**config.mk**
```make
export PLATFORM = asap7
export DESIGN_NAME = counter_sequencer
export DESIGN_NICKNAME = d
export VERILOG_FILES = /design/src/rtl/counter_seq_pkg.sv /design/src/rtl/sync_updown_counter.sv /design/src/rtl/counter_sequencer.sv
export SDC_FILE = /design/constraint.sdc
export NUM_CORES = 1
export LEC_CHECK = 0
export BUFFER_PORTS_ARGS = -buffer_cell BUFx2_ASAP7_75t_R
export CAP_MARGIN = 30
export CORE_UTILIZATION = 40
export CORNER = TC
export CTS_CLUSTER_DIAMETER = 15
export DETAILED_ROUTE_END_ITERATION = 8
export GPL_TIMING_DRIVEN = 0
export PLACE_DENSITY = 0.76
export SETUP_SLACK_MARGIN = 10.0
export SLEW_MARGIN = 40
export SYNTH_ARGS = -nofsm -noshare
export SYNTH_HDL_FRONTEND = slang
export SYNTH_SLANG_ARGS = --single-unit
```
**constraint.sdc**
```tcl
# times in ps, capacitances in fF
create_clock -name clk -period 280 [get_ports clk]
set_clock_uncertainty 5 [all_clocks]
set_input_delay 14 -clock clk [delete_from_list [all_inputs] [get_ports clk]]
set_output_delay 14 -clock clk [all_outputs]
set_load 5 [all_outputs]
```
**src/rtl/counter_seq_pkg.sv**
```systemverilog
// Shared types and defaults for the counter sequencer slice.
// Pure declarations: no logic, no latency, no flow control.
package counter_seq_pkg;

  localparam int WIDTH_DEF  = 4;
  localparam int REPS_W_DEF = 4;

  localparam logic MODE_UP   = 1'b0;
  localparam logic MODE_DOWN = 1'b1;

  typedef enum logic [1:0] {
    IDLE = 2'd0,
    RUN  = 2'd1,
    HOLD = 2'd2,
    DONE = 2'd3
  } state_e;

endpackage

```
**src/rtl/sync_updown_counter.sv**
```systemverilog
// Loadable mod-2^WIDTH up/down counter; load beats enable, one step per clock.
// Result visible the cycle after the edge; no backpressure, caller gates en.
module sync_updown_counter
  import counter_seq_pkg::*;
#(
  parameter int WIDTH = WIDTH_DEF
) (
  input  logic             clk,
  input  logic             rst,
  input  logic             load,
  input  logic [WIDTH-1:0] load_val,
  input  logic             en,
  input  logic             dir,
  output logic [WIDTH-1:0] q
);

  logic [WIDTH-1:0] cnt_q;
  logic [WIDTH-1:0] cnt_d;

  always_comb begin
    cnt_d = cnt_q;
    if (load) begin
      cnt_d = load_val;
    end else if (en) begin
      // Natural overflow of the WIDTH-bit sum gives the 15->0 / 0->15 wrap.
      cnt_d = (dir == MODE_DOWN) ? cnt_q - 1'b1 : cnt_q + 1'b1;
    end
  end

  always_ff @(posedge clk) begin
    if (rst) begin
      cnt_q <= '0;
    end else begin
      cnt_q <= cnt_d;
    end
  end

  assign q = cnt_q;

endmodule

```
**src/rtl/counter_sequencer.sv**
```systemverilog
// Sequences programmed up/down counter runs with repeat, pause and abort.
// Start takes effect at the sampling edge; pause stalls counting, abort drops to IDLE.
module counter_sequencer
  import counter_seq_pkg::*;
#(
  parameter int WIDTH  = WIDTH_DEF,
  parameter int REPS_W = REPS_W_DEF
) (
  input  logic              clk,
  input  logic              rst,
  input  logic              start,
  input  logic              mode,
  input  logic [WIDTH-1:0]  load_val,
  input  logic [WIDTH-1:0]  term_val,
  input  logic [REPS_W-1:0] reps,
  input  logic              pause,
  input  logic              abort,
  output logic [WIDTH-1:0]  q,
  output logic              busy,
  output logic              tick,
  output logic              done,
  output logic [REPS_W-1:0] rep_cnt
);

  state_e            state_q;
  logic              mode_q;
  logic [WIDTH-1:0]  load_q;
  logic [WIDTH-1:0]  term_q;
  logic [REPS_W-1:0] reps_q;
  logic [REPS_W-1:0] rep_cnt_q;
  logic              busy_q;
  logic              tick_q;
  logic              done_q;

  logic              cnt_load;
  logic              cnt_en;
  logic [WIDTH-1:0]  cnt_load_val;
  logic              at_term;
  logic              last_run;
  logic [REPS_W-1:0] rep_next;

  assign at_term  = (q == term_q);
  assign rep_next = rep_cnt_q + 1'b1;
  // reps of zero never matches, which is what makes it run forever.
  assign last_run = (reps_q != '0) && (rep_next == reps_q);

  always_comb begin
    cnt_load     = 1'b0;
    cnt_en       = 1'b0;
    cnt_load_val = load_q;
    case (state_q)
      IDLE: begin
        if (start) begin
          cnt_load     = 1'b1;
          cnt_load_val = load_val;
        end
      end
      RUN: begin
        if (!abort && !pause) begin
          if (!at_term) begin
            cnt_en = 1'b1;
          end else if (!last_run) begin
            cnt_load = 1'b1;
          end
        end
      end
      default: begin
      end
    endcase
  end

  sync_updown_counter #(
    .WIDTH(WIDTH)
  ) u_cnt (
    .clk     (clk),
    .rst     (rst),
    .load    (cnt_load),
    .load_val(cnt_load_val),
    .en      (cnt_en),
    .dir     (mode_q),
    .q       (q)
  );

  always_ff @(posedge clk) begin
    if (rst) begin
      state_q   <= IDLE;
      mode_q    <= MODE_UP;
      load_q    <= '0;
      term_q    <= '0;
      reps_q    <= '0;
      rep_cnt_q <= '0;
      busy_q    <= 1'b0;
      tick_q    <= 1'b0;
      done_q    <= 1'b0;
    end else begin
      tick_q <= 1'b0;
      done_q <= 1'b0;
      case (state_q)
        IDLE: begin
          if (start) begin
            mode_q    <= mode;
            load_q    <= load_val;
            term_q    <= term_val;
            reps_q    <= reps;
            rep_cnt_q <= '0;
            busy_q    <= 1'b1;
            state_q   <= RUN;
          end
        end
        RUN: begin
          if (abort) begin
            busy_q  <= 1'b0;
            state_q <= IDLE;
          end else if (pause) begin
            state_q <= HOLD;
          end else if (at_term) begin
            tick_q    <= 1'b1;
            rep_cnt_q <= rep_next;
            if (last_run) begin
              busy_q  <= 1'b0;
              done_q  <= 1'b1;
              state_q <= DONE;
            end
          end
        end
        HOLD: begin
          if (abort) begin
            busy_q  <= 1'b0;
            state_q <= IDLE;
          end else if (!pause) begin
            state_q <= RUN;
          end
        end
        DONE: begin
          state_q <= IDLE;
        end
        default: begin
          busy_q  <= 1'b0;
          state_q <= IDLE;
        end
      endcase
    end
  end

  assign busy    = busy_q;
  assign tick    = tick_q;
  assign done    = done_q;
  assign rep_cnt = rep_cnt_q;

endmodule

```
Word level (Yosys, flattened, before mapping)

Index checks and enable logic that the tools add are counted.

Mux-type cells: 35
Add/sub/neg operators: 3
Equal/unequal tests: 16
Bitwise gates (word level): 2
Reduce and logical (&&, ||, !) cells: 15

Operators by type and width:

| kind                                                                | count |
|---|---|
| 4-bit 2-to-1 mux                                                    | 9 |
| 1-bit 2-to-1 mux                                                    | 15 |
| 2-bit 2-to-1 mux                                                    | 7 |
| 3-bit != test (second input constant)                               | 4 |
| 2-bit != test (second input constant)                               | 5 |
| 4-bit by 1-bit adder with 4-bit output (second input constant)      | 2 |
| 4-bit == test                                                       | 2 |
| 4-bit != test (second input constant)                               | 2 |
| 2-bit one-hot mux with 4 select lines                               | 1 |
| 4-bit one-hot mux with 2 select lines                               | 1 |
| 6-bit AND reduction                                                 | 1 |
| 5-bit AND reduction                                                 | 1 |
| 5-bit OR reduction                                                  | 1 |
| 2-bit == test (second input constant)                               | 2 |
| 4-bit AND reduction                                                 | 1 |
| 2-bit nonzero test                                                  | 2 |
| 4-bit nonzero test                                                  | 1 |
| 4-bit OR reduction                                                  | 1 |
| 4-bit by 1-bit subtractor with 4-bit output (second input constant) | 1 |
| 1-bit one-hot mux with 3 select lines                               | 1 |
| 3-bit nonzero test                                                  | 1 |
| 2-bit by 1-bit == test with 1-bit output (second input constant)    | 1 |
| 1-bit logical AND                                                   | 2 |
| 1-bit logical NOT                                                   | 2 |
| 4 further kinds                                                     | 5 |

Bits in registers: 26
Logic and storage cells: 81
Bits of input ports: 18
Output and inout bits: 11

Logic depth before layout (Yosys ltp)

Gate-level depths: netlist of run 1.

Depth after elaboration: 8
Mapped depth: 8

By module

From an unflattened synthesis of run 1, not the netlist that was laid out.

Cell total of the unflattened synthesis: 179
Area total of the unflattened synthesis: 23.430 µm²

By module, submodules not included:

| module              | instances | cells an instance | area each (µm²) |
|---|---|---|---|
| counter_sequencer   | 1         | 140               | 18.735 |
| sync_updown_counter | 1         | 39                | 4.695 |

Worst setup path before layout of run 1

OpenSTA, ideal clock, no wires.

Kind: register to register
Start point: register rep_cnt_q[1] (netlist: rep_cnt[1])
End point: register u_cnt.cnt_q[3] (netlist: u_cnt.q[3])
Data arrival time: 276.4 ps
Required time: 255.3 ps
Cell stages (with the launch flop): 8
Setup time: 19.7 ps
Clock period less this slack: 301.2 ps
Setup slack: -21.2 ps
Path through: DFFHQNx1 INVx1 OR4x1 AOI22x1 OA211x2 BUFx6f OA211x2 OA31x2

Cells in the longest elaborated chain, start to end: 8

RTL lines:

| element                                                       | line                      | source |
|---|---|---|
| start, declared                                               | counter_sequencer.sv:30   | `logic [REPS_W-1:0] rep_cnt_q;` |
| start signal, assigned                                        | counter_sequencer.sv:118  | `rep_cnt_q <= rep_next;` |
| 4-bit by 1-bit adder with 4-bit output (*)                    | counter_sequencer.sv:43   | `assign rep_next = rep_cnt_q + 1'b1;` |
| 4-bit == test (*)                                             | counter_sequencer.sv:45   | `assign last_run = (reps_q != '0) && (rep_next == reps_q);` |
| 1-bit logical AND (*)                                         | counter_sequencer.sv:45   |  |
| 1-bit 2-to-1 mux (*)                                          | counter_sequencer.sv:62   | `end else if (!last_run) begin` |
| 1-bit 2-to-1 mux (*)                                          | counter_sequencer.sv:60   | `if (!at_term) begin` |
| 1-bit 2-to-1 mux (*)                                          | counter_sequencer.sv:59   | `if (!abort && !pause) begin` |
| 1-bit one-hot mux with 2 select lines (*)                     | counter_sequencer.sv:51   | `case (state_q)` |
| 4-bit 2-to-1 mux / 2-bit nonzero test (equally long branches) | --                        |  |
| end signal, assigned                                          | sync_updown_counter.sv:34 | `cnt_q <= cnt_d;` |
| end, declared                                                 | sync_updown_counter.sv:17 | `logic [WIDTH-1:0] cnt_q;` |

Mark *: on every way between the ends. The rest lies on a longest branch, timed or not.
A chain may end at the register's enable or synchronous reset.

Worst setup path in the final report of run 1

Start point: register rep_cnt_q[0] (netlist: rep_cnt[0])
End point: register u_cnt.cnt_q[3] (netlist: u_cnt.q[3])

The elaborated chain is that of the path after synthesis.

==> flow_summary.toml, run 1 <==
[global_route]
grt_usage_pct = 6.44
grt-ovfl-total = 0
grt_pass1_wl_um = 746
grt_max_degree = 16
grt_pass1_vias = 1715

[critical_path]
crit_fanout = 6
crit_path_end_kind = "flop"
critPathLaunchType = "flop"
r2r_end = "u_cnt.q[3]$_SDFFE_PP0P_"
r2r_start = "rep_cnt[0]$_SDFFE_PP0P_"
cpPeakStageDelay_ps = 62
required_ps = 318
path_class = "reg -> reg"
crit_arrival_ps = 329
reg2reg_depth = 8
crit_slowest_cell = "DFFHQNx1"
path_cells = "BUFx6f > OR3x2 > AO32x1 > AOI21x1 > OA211x2 > BUFx6f > OA211x2 > OA31x2"
reg2reg_setup_slack_ps = -11

[cells_and_area]
area_growth_pct = 32.1
nets = 270
drive_gt1_share_pct = 57.2
final_cell_mix = "56 x BUFx2, 23 x DFFHQNx1, 20 x INVx1"
nFillCells = 295
final_common_cell = "BUFx2"
n_antenna_cell = 0
utilization_pct = 55.6
fin_area_um2 = 30.7

[power]
p_int_w = 0.000185
ir_drop_mv = 2.29
powerDensity_nw_per_um2 = 8780
pwr-share-seq_pct = 46.4
p_switching_w = 0.0000838
combPwrFrac_pct = 35.7
p_leak_nw = 29.1
clkPwrFrac_pct = 17.9
switching_share_pct = 31.1

[min_path]
hp-class = "in -> reg"
hold_end = "load_q[2]$_SDFF_PP0_"
hold_depth = 3
worstHoldStart = "load_val[2]"

[routing]
dr.pass1.iters = 4
vias_per_cell = 5.93
drc = 0
totalWireLength_um = 455
wire_per_inst_um = 1.50
first_iter_violations = 34
num_vias = 1804
drtAntennaViolNets = 0

[die]
die_h_um = 9.62
core_area_um2 = 55.1
io_pins = 29
num_rows = 27
die_w_um = 9.62
initial_core_util_pct = 42.1
fp.dieArea_um2 = 92.5

[timing]
finalWorstSetupSlack_ps = -10.8
hold_ws_ps = 0.700
max_freq_ghz = 3.44
finalSetupTns_ps = -35.7
slew_viol_final = 0
finalHoldViolCount = 0
period_share_pct = 104
rsz0062_at_grt = "yes"
worst_pin_slew_ps = 84.8
fin_crit_ps = 291
max_slew_margin_pct = 73.5
setup_viol = 5

[logic_synthesis]
yosys.area_share.simple_pct = 20.2
synthCells = 179
ys_seq_elements = 26
syn_area_um2 = 23.2
synth_area_leader_cell = "DFFHQNx1"
synth.distinct_cells = 33
synth_top_cell_area_share_pct = 32.7
synth_compound_area_share_pct = 26.9
synthTopCellsByArea = "DFFHQNx1 33%, OA211x2 9.5%, XNOR2x2 4.8%"
synth_ff_type = "DFFHQNx1"
avgSynthCellArea_um2 = 0.130
async_flop_share_pct = 0
yosysSeqAreaShare_pct = 32.7
synthesis.nets = 198
synthXorXnorAreaFrac_pct = 9.74
synthAdderAreaFrac_pct = 0.879
yosys_warnings = 1
synth_comb_area_leader = "compound AO/OA/AOI/OAI gates"

[placement]
postPlaceCellArea_um2 = 26.8
numPortBuffers = 27
gp_congestion = 0.506
pre_cts_slack_ps = -27.3
hpwl_um = 317

[clock_network]
numClockSinks = 26
numCtsBuffers = 3
ctsLongestPathBuffers = 2
h-tree-depth = 1
clkTransAtPathRegs_ps = 48
cts_root_buffer = "BUFx2"
cts_tree = "built"
clock_latency_ps = 53

[run_status]
run_status = "finished with violations"
violations = "negative setup slack"

[flow_run]
drv_cap = 0
-- critical path, delay by kind of cell, from the launching register on --
family | cells | cell delay [ps]
DFF | 1 | 62
buffers and inverters | 2 | 41
and+or+nand+nor | 1 | 39
AOI/OAI and AO/OA | 5 | 134
-- how the worst max path moves through the flow --
stage,start,to,cells past startpoint
final,rep_cnt[0]$_SDFFE_PP0P_,u_cnt.q[3]$_SDFFE_PP0P_,8
after CTS,rep_cnt[0]$_SDFFE_PP0P_,u_cnt.q[3]$_SDFFE_PP0P_,8
after detailed placement,rep_cnt[1]$_SDFFE_PP0P_,u_cnt.q[3]$_SDFFE_PP0P_,7
after global routing,rep_cnt[0]$_SDFFE_PP0P_,u_cnt.q[3]$_SDFFE_PP0P_,8
after global placement,rep_cnt[1]$_SDFFE_PP0P_,u_cnt.q[3]$_SDFFE_PP0P_,7
after floorplan,rep_cnt[1]$_SDFFE_PP0P_,u_cnt.q[3]$_SDFFE_PP0P_,7
-- registers in the layout, summed over array words and instances (netlist names), 2 cells and up --
signal and count:
load_q 4, rep_cnt 4, reps_q 4, term_q 4, u_cnt.q 4, state_q 2
-- layer usage --
layer / global-route usage (%) / part of all wire, % / wire [um] / up-vias
M4: 1.51 / 9.2 / 42 / 18
M2: 15.0 / 41 / 185 / 937
M1: - / - / - / 758
M6: 0 / 0 / 0 / 0
M7: 0 / 0 / 0 / -
M3: 12.3 / 45 / 207 / 91
M5: 2.48 / 4.2 / 19 / 0
-- cell usage after synthesis (2+ instances only) --
| library cell | n |
|---|---|
| NOR2x1 | 8 |
| OAI21x1 | 3 |
| AOI21x1 | 4 |
| AOI211x1 | 2 |
| OA211x2 | 19 |
| AND4x2 | 3 |
| OR4x2 | 2 |
| INVx1 | 21 |
| OR2x2 | 3 |
| BUFx2 | 6 |
| BUFx3 | 2 |
| OR4x1 | 3 |
| DFFHQNx1 | 26 |
| AO21x1 | 12 |
| XNOR2x2 | 7 |
| OA21x2 | 6 |
| AND2x2 | 4 |
| AO32x1 | 4 |
| XOR2x2 | 6 |
| BUFx6f | 4 |
| AND3x1 | 6 |
| NAND2x1 | 12 |
| OR3x1 | 6 |
-- power by group through the flow --
| stage | Clock [W] | Combinational [W] | Sequential, W |
|---|---|---|---|
| 2_1_floorplan | 0 | 0.0000648 | 0.000131 |
| 3_3_place_gp | 0 | 0.0000769 | 0.000132 |
| 3_5_place_dp | 0 | 0.0000771 | 0.000133 |
| 4_1_cts | 0.0000484 | 0.0000934 | 0.000125 |
| 5_1_grt | 0.0000513 | 0.000100 | 0.000125 |
| 6_report | 0.0000482 | 0.0000959 | 0.000125 |
-- cell type report --
type | count | area, um^2 | share of cell area (%)
Sequential cell | 26 | 7.63 | 24.9
Clock inverter | 1 | 0.0729 | 0.238
Clock buffer | 3 | 0.219 | 0.713
Multi-Input combinational cell | 119 | 13.5 | 43.9
Buffer | 13 | 1.41 | 4.61
Timing Repair Buffer | 67 | 5.37 | 17.5
Inverter | 21 | 0.933 | 3.04
Tap cell | 54 | 1.57 | 5.14
-- stage by stage --
| step | instances | total power, W |
|---|---|---|
| floorplan | 179 | 0.000196 |
| global placement | 260 | 0.000209 |
| detailed placement | 260 | 0.000210 |
| CTS | 299 | 0.000267 |
| global route | 304 | 0.000277 |
| finish | 304 | 0.000269 |
-- kinds of logic after synthesis --
| family | after synthesis |
|---|---|
| buffers and inverters | 34 |
| AOI/OAI and AO/OA | 54 |
| adders and majority gates | 1 |
| and+or+nand+nor | 50 |
| DFF | 26 |
| xor gates and xnor gates | 14 |
-- repair_timing --
item	in CTS	in global routing
cloned	0	0
hold buffers	21	0
gates resized for setup	5	0
setup buffers	14	5
endpoints found under the setup margin	10	10
pin swaps	6	11
hold endpoints to repair	16	0
(Power assumes the default switching activity.)
==> run 2: changes to the inputs <==
- BUFFER_PORTS_ARGS: -buffer_cell BUFx2_ASAP7_75t_R -> -buffer_cell BUFx4_ASAP7_75t_R
- CAP_MARGIN: 30 -> 20
==> run 2 against run 1 <==
The run still ends with negative setup slack unresolved. Cell count shrank 2.0%. Largest power group unchanged. Largest cell class unchanged. Fmax grew 1.3%. Worst setup slack gained 3.7 ps. Cell area grew 1.5%.
==> flow_summary.toml, run 2 (synthesized netlist as in run 1, its figures left out) <==
[cells_and_area]
area_growth_pct = 34.0
n_antenna_cell = 0
final_cell_mix = "27 x BUFx4, 23 x DFFHQNx1, 20 x BUFx3, 20 x BUFx2"
nets = 264
nFillCells = 285
final_common_cell = "BUFx4"
utilization_pct = 56.5
drive_gt1_share_pct = 56.6

[die]
die_h_um = 9.62
core_area_um2 = 55.1
die_w_um = 9.62
num_rows = 27
initial_core_util_pct = 42.1
io_pins = 29
fp.dieArea_um2 = 92.5

[timing]
period_share_pct = 103
rsz0062_at_grt = "yes"
max_freq_ghz = 3.48
setup_viol = 4
fin_crit_ps = 287
max_slew_margin_pct = 73.1
hold_ws_ps = 4.65
finalSetupTns_ps = -18.0
finalWorstSetupSlack_ps = -7.18
worst_pin_slew_ps = 85.9
slew_viol_final = 0
finalHoldViolCount = 0

[routing]
dr.pass1.iters = 3
totalWireLength_um = 476
wire_per_inst_um = 1.60
drtAntennaViolNets = 0
num_vias = 1820
vias_per_cell = 6.11
drc = 0
first_iter_violations = 32

[placement]
numPortBuffers = 27
hpwl_um = 314
pre_cts_slack_ps = -26.3
gp_congestion = 0.509

[power]
switching_share_pct = 30.1
p_leak_nw = 30.8
pwr-share-seq_pct = 45.3
combPwrFrac_pct = 35.8
p_int_w = 0.000193
p_switching_w = 0.0000833
clkPwrFrac_pct = 18.9
powerDensity_nw_per_um2 = 8880
ir_drop_mv = 2.57

[critical_path]
startpoint = "rep_cnt[2]$_SDFFE_PP0P_"
required_ps = 317
r2r_start = "rep_cnt[2]$_SDFFE_PP0P_"
reg2reg_depth = 8
crit_fanout = 6
reg2reg_setup_slack_ps = -7
critPathLaunchType = "flop"
crit_path_end_kind = "flop"
r2r_end = "u_cnt.q[3]$_SDFFE_PP0P_"
path_class = "reg -> reg"
crit_arrival_ps = 325
endpoint = "u_cnt.q[3]$_SDFFE_PP0P_"

[min_path]
hp-class = "in -> reg"

[global_route]
grt_max_degree = 15
grt_pass1_vias = 1745
grt_pass1_wl_um = 780
grt_usage_pct = 6.69
grt-ovfl-total = 0

[clock_network]
clkTransAtPathRegs_ps = 45
numClockSinks = 26
cts_tree = "built"
h-tree-depth = 1
cts_root_buffer = "BUFx2"
clock_latency_ps = 52
numCtsBuffers = 3
ctsLongestPathBuffers = 2

[flow_run]
drv_cap = 0

[run_status]
violations = "negative setup slack"
run_status = "finished with violations"
run 2: cell types whose count changed in the layout (fill, tap and decap cells not counted):
cell,change
BUFx2,-36
BUFx3,+3
BUFx4,+27
BUFx4f,+1
INVx1,-1
INVx2,+1
INVx3,-1
run 2: final cells by class:
class / instances / area (um^2) / share of cell area (%)
Clock buffer: 4 / 0.335 / 1.08
Buffer: 13 / 1.41 / 4.55
Multi-Input combinational cell: 119 / 13.5 / 43.3
Sequential cell: 26 / 7.63 / 24.5
Tap cell: 54 / 1.57 / 5.06
Inverter: 21 / 0.948 / 3.05
Timing Repair Buffer: 61 / 5.76 / 18.5
run 2: how the worst min path moves through the flow:
stage | startpoint | end | cells after the start
final | pause | state_q[0]$_SDFFE_PP0P_ | 4
after global routing | term_val[1] | term_q[1]$_SDFFE_PP0P_ | 3
after CTS | pause | state_q[0]$_SDFFE_PP0P_ | 4
after detailed placement | rst | rep_cnt[1]$_SDFFE_PP0P_ | 2
after global placement | rst | rep_cnt[1]$_SDFFE_PP0P_ | 2
after floorplan | abort | busy$_SDFFE_PP0P_ | 2
run 2: critical path, stage by stage, from the launching register on:
cell and delay [ps]:
DFFHQNx1 61, BUFx6f 22, OR3x2 40, AO32x1 35
AOI21x1 15, OA211x2 30, BUFx6f 19, OA211x2 26
OA31x2 25
run 2: stage by stage:
stage | power (W) | instance area, um^2 | cells
3_3_place_gp | 0.000213 | 27.6 | 260
5_1_grt | 0.000284 | 31.1 | 298
2_1_floorplan | 0.000196 | 23.3 | 179
3_5_place_dp | 0.000213 | 27.6 | 260
4_1_cts | 0.000272 | 30.5 | 293
6_report | 0.000276 | 31.1 | 298
run 2: what timing repair did:
| action | in CTS | in global routing |
|---|---|---|
| hold buffers | 12 | 0 |
| endpoints found under the hold margin | 13 | 0 |
| setup buffers | 17 | 5 |
| gates resized for setup | 4 | 4 |
| pin swaps | 5 | 8 |
| setup endpoints to repair | 11 | 9 |
run 2: power groups by stage:
stage / logic, W / clock network (W) / registers (W)
after floorplan: 0.0000648 / 0 / 0.000131
after global placement: 0.0000806 / 0 / 0.000132
after detailed placement: 0.0000809 / 0 / 0.000132
after CTS: 0.0000952 / 0.0000524 / 0.000125
after global routing: 0.000103 / 0.0000554 / 0.000126
final: 0.0000989 / 0.0000522 / 0.000125
run 2: metal layers:
metal / vias to the layer above / wire (um) / GRT usage [%]
M1: 746 / - / -
M2: 956 / 189 / 15.4
M3: 102 / 231 / 13.7
M4: 16 / 40 / 1.28
M5: 0 / 15 / 1.95
M6: 0 / 0 / 0
M7: - / 0 / 0
==> run 3: changes to the inputs <==
- CORE_UTILIZATION: 40 -> 30
- PLACE_DENSITY: 0.76 -> 0.49
==> run 3 against run 2 <==
The run still ends with negative setup slack unresolved. Power grew 0.20%. Sequential share of layout area shrank 0.21 points. Die area grew 26%. Clock-buffer cell count is the same. Critical path type unchanged. Critical endpoint unchanged.
==> flow_summary.toml, run 3 (synthesized netlist as in run 1, its figures left out) <==
[run_status]
run_status = "finished with violations"
violations = "negative setup slack"

[cells_and_area]
final_common_cell = "BUFx4"
instances_no_fill = 309
nets = 265
drive_gt1_share_pct = 56.3
nFillCells = 421
n_antenna_cell = 0
final_cell_mix = "27 x BUFx4, 23 x DFFHQNx1, 22 x BUFx3"
area_growth_pct = 35.2
fin_area_um2 = 31.4
utilization_pct = 41.5

[critical_path]
startpoint = "reps_q[1]$_SDFFE_PP0P_"
cpPeakStageDelay_ps = 78
r2r_start = "reps_q[1]$_SDFFE_PP0P_"
required_ps = 318
crit_top_cell = "OA211x2"
crit_arrival_ps = 326
crit_path_end_kind = "flop"
critPathLaunchType = "flop"
crit_fanout = 7
crit_slowest_cell = "DFFHQNx1"
path_cells = "XOR2x2 > OR3x1 > AOI22x1 > OA211x2 > BUFx6f > OA211x2 > OA31x2"
cp_num_buf_inv = 1
path_class = "reg -> reg"
crit_family = "compound AO/OA/AOI/OAI gates"

[clock_network]
numClockSinks = 26
ctsLongestPathBuffers = 2
h-tree-depth = 1
numCtsBuffers = 3
cts_root_buffer = "BUFx2"
clkTransAtPathRegs_ps = 47
clock_latency_ps = 52
cts_tree = "built"

[die]
die_w_um = 10.8
num_rows = 32
die_h_um = 10.8
fp.dieArea_um2 = 117
io_pins = 29
initial_core_util_pct = 30.7
core_area_um2 = 75.6

[timing]
setup_viol = 4
period_share_pct = 103
max_freq_ghz = 3.48
hold_ws_ps = 1.45
slew_viol_final = 0
finalHoldViolCount = 0
rsz0062_at_grt = "yes"
worst_pin_slew_ps = 84.9
finalWorstSetupSlack_ps = -7.40
max_slew_margin_pct = 73.5
fin_crit_ps = 287

[power]
p_leak_nw = 30.6
p_switching_w = 0.0000836
ir_drop_mv = 2.84
clkPwrFrac_pct = 19.0
pwr-share-seq_pct = 45.1
powerDensity_nw_per_um2 = 8820
p_int_w = 0.000193
switching_share_pct = 30.2
combPwrFrac_pct = 36.0

[global_route]
grt_pass1_wl_um = 819
grt-ovfl-total = 0
top_usage_layer = "M2"
grt_pass1_vias = 1625
grt_usage_pct = 5.74
m2_usage_pct = 13.8
grt_max_degree = 15
grtUsagem4_pct = 1.93
use_m3_pct = 11.0

[placement]
postPlaceCellArea_um2 = 27.9
gp_congestion = 0.518
pre_cts_slack_ps = -28.7
placed_cells = 270
numPortBuffers = 27
hpwl_um = 362

[routing]
drc = 0
wire_per_inst_um = 1.70
dr.pass1.iters = 4
num_vias = 1819
vias_per_cell = 5.89
first_iter_violations = 42
drtAntennaViolNets = 0
totalWireLength_um = 525

[flow_run]
drv_cap = 0

[min_path]
worstHoldStart = "pause"
hp-class = "in -> reg"
## run 3: worst paths after layout
check                                               end  cells past startpoint  slack [ps]
worst max-delay path            u_cnt.q[3]$_SDFFE_PP0P_                      7          -7
worst min-delay path            state_q[0]$_SDFFE_PP0P_                      4           1
worst max register to register  u_cnt.q[3]$_SDFFE_PP0P_                      7          -7
worst min register to register     load_q[1]$_SDFF_PP0_                      2          63
## run 3: final cells by class
cell class / instances / area [um^2] / area share [%]
Timing Repair Buffer: 62 / 5.79 / 18.4
Multi-Input combinational cell: 119 / 13.4 / 42.7
Buffer: 13 / 1.41 / 4.51
Sequential cell: 26 / 7.63 / 24.3
Clock buffer: 4 / 0.335 / 1.07
Inverter: 21 / 0.948 / 3.02
Tap cell: 64 / 1.87 / 5.95
## run 3: per-layer routing
metal  share of wire, %  wire [um]  vias up
M4                  5.7         30       15
M6                    0          0        0
M7                    0          0        -
M1                    -          -      748
M2                   45        235      985
M5                  2.3         12        0
M3                   47        247       71
## run 3: worst register-to-register path: stages (launching register included)
cell      delay (ps)
DFFHQNx1          78
XOR2x2            36
OR3x1             33
AOI22x1           22
OA211x2           33
BUFx6f            20
OA211x2           28
OA31x2            25
## run 3: metrics by stage
step / TNS (ps) / total power (W)
floorplan: -45.0 / 0.000196
global placement: -121 / 0.000215
detailed placement: -113 / 0.000215
CTS: -40.5 / 0.000276
global route: -48.0 / 0.000286
finish: -16.6 / 0.000277
## run 3: repair_timing
item / 4_1_cts / 5_1_grt
hold buffers: 12 / 0
hold endpoints to repair: 14 / 0
resized for setup: 3 / 2
setup buffers: 19 / 4
endpoints found under the setup margin: 11 / 9
pin swaps: 8 / 6
## run 3: power by group through the flow
stage,logic (W),clock network (W),registers [W]
finish,0.0000995,0.0000525,0.000125
global route,0.000104,0.0000565,0.000125
CTS,0.0000973,0.0000539,0.000125
detailed placement,0.0000821,0,0.000132
global placement,0.0000821,0,0.000133
floorplan,0.0000648,0,0.000131
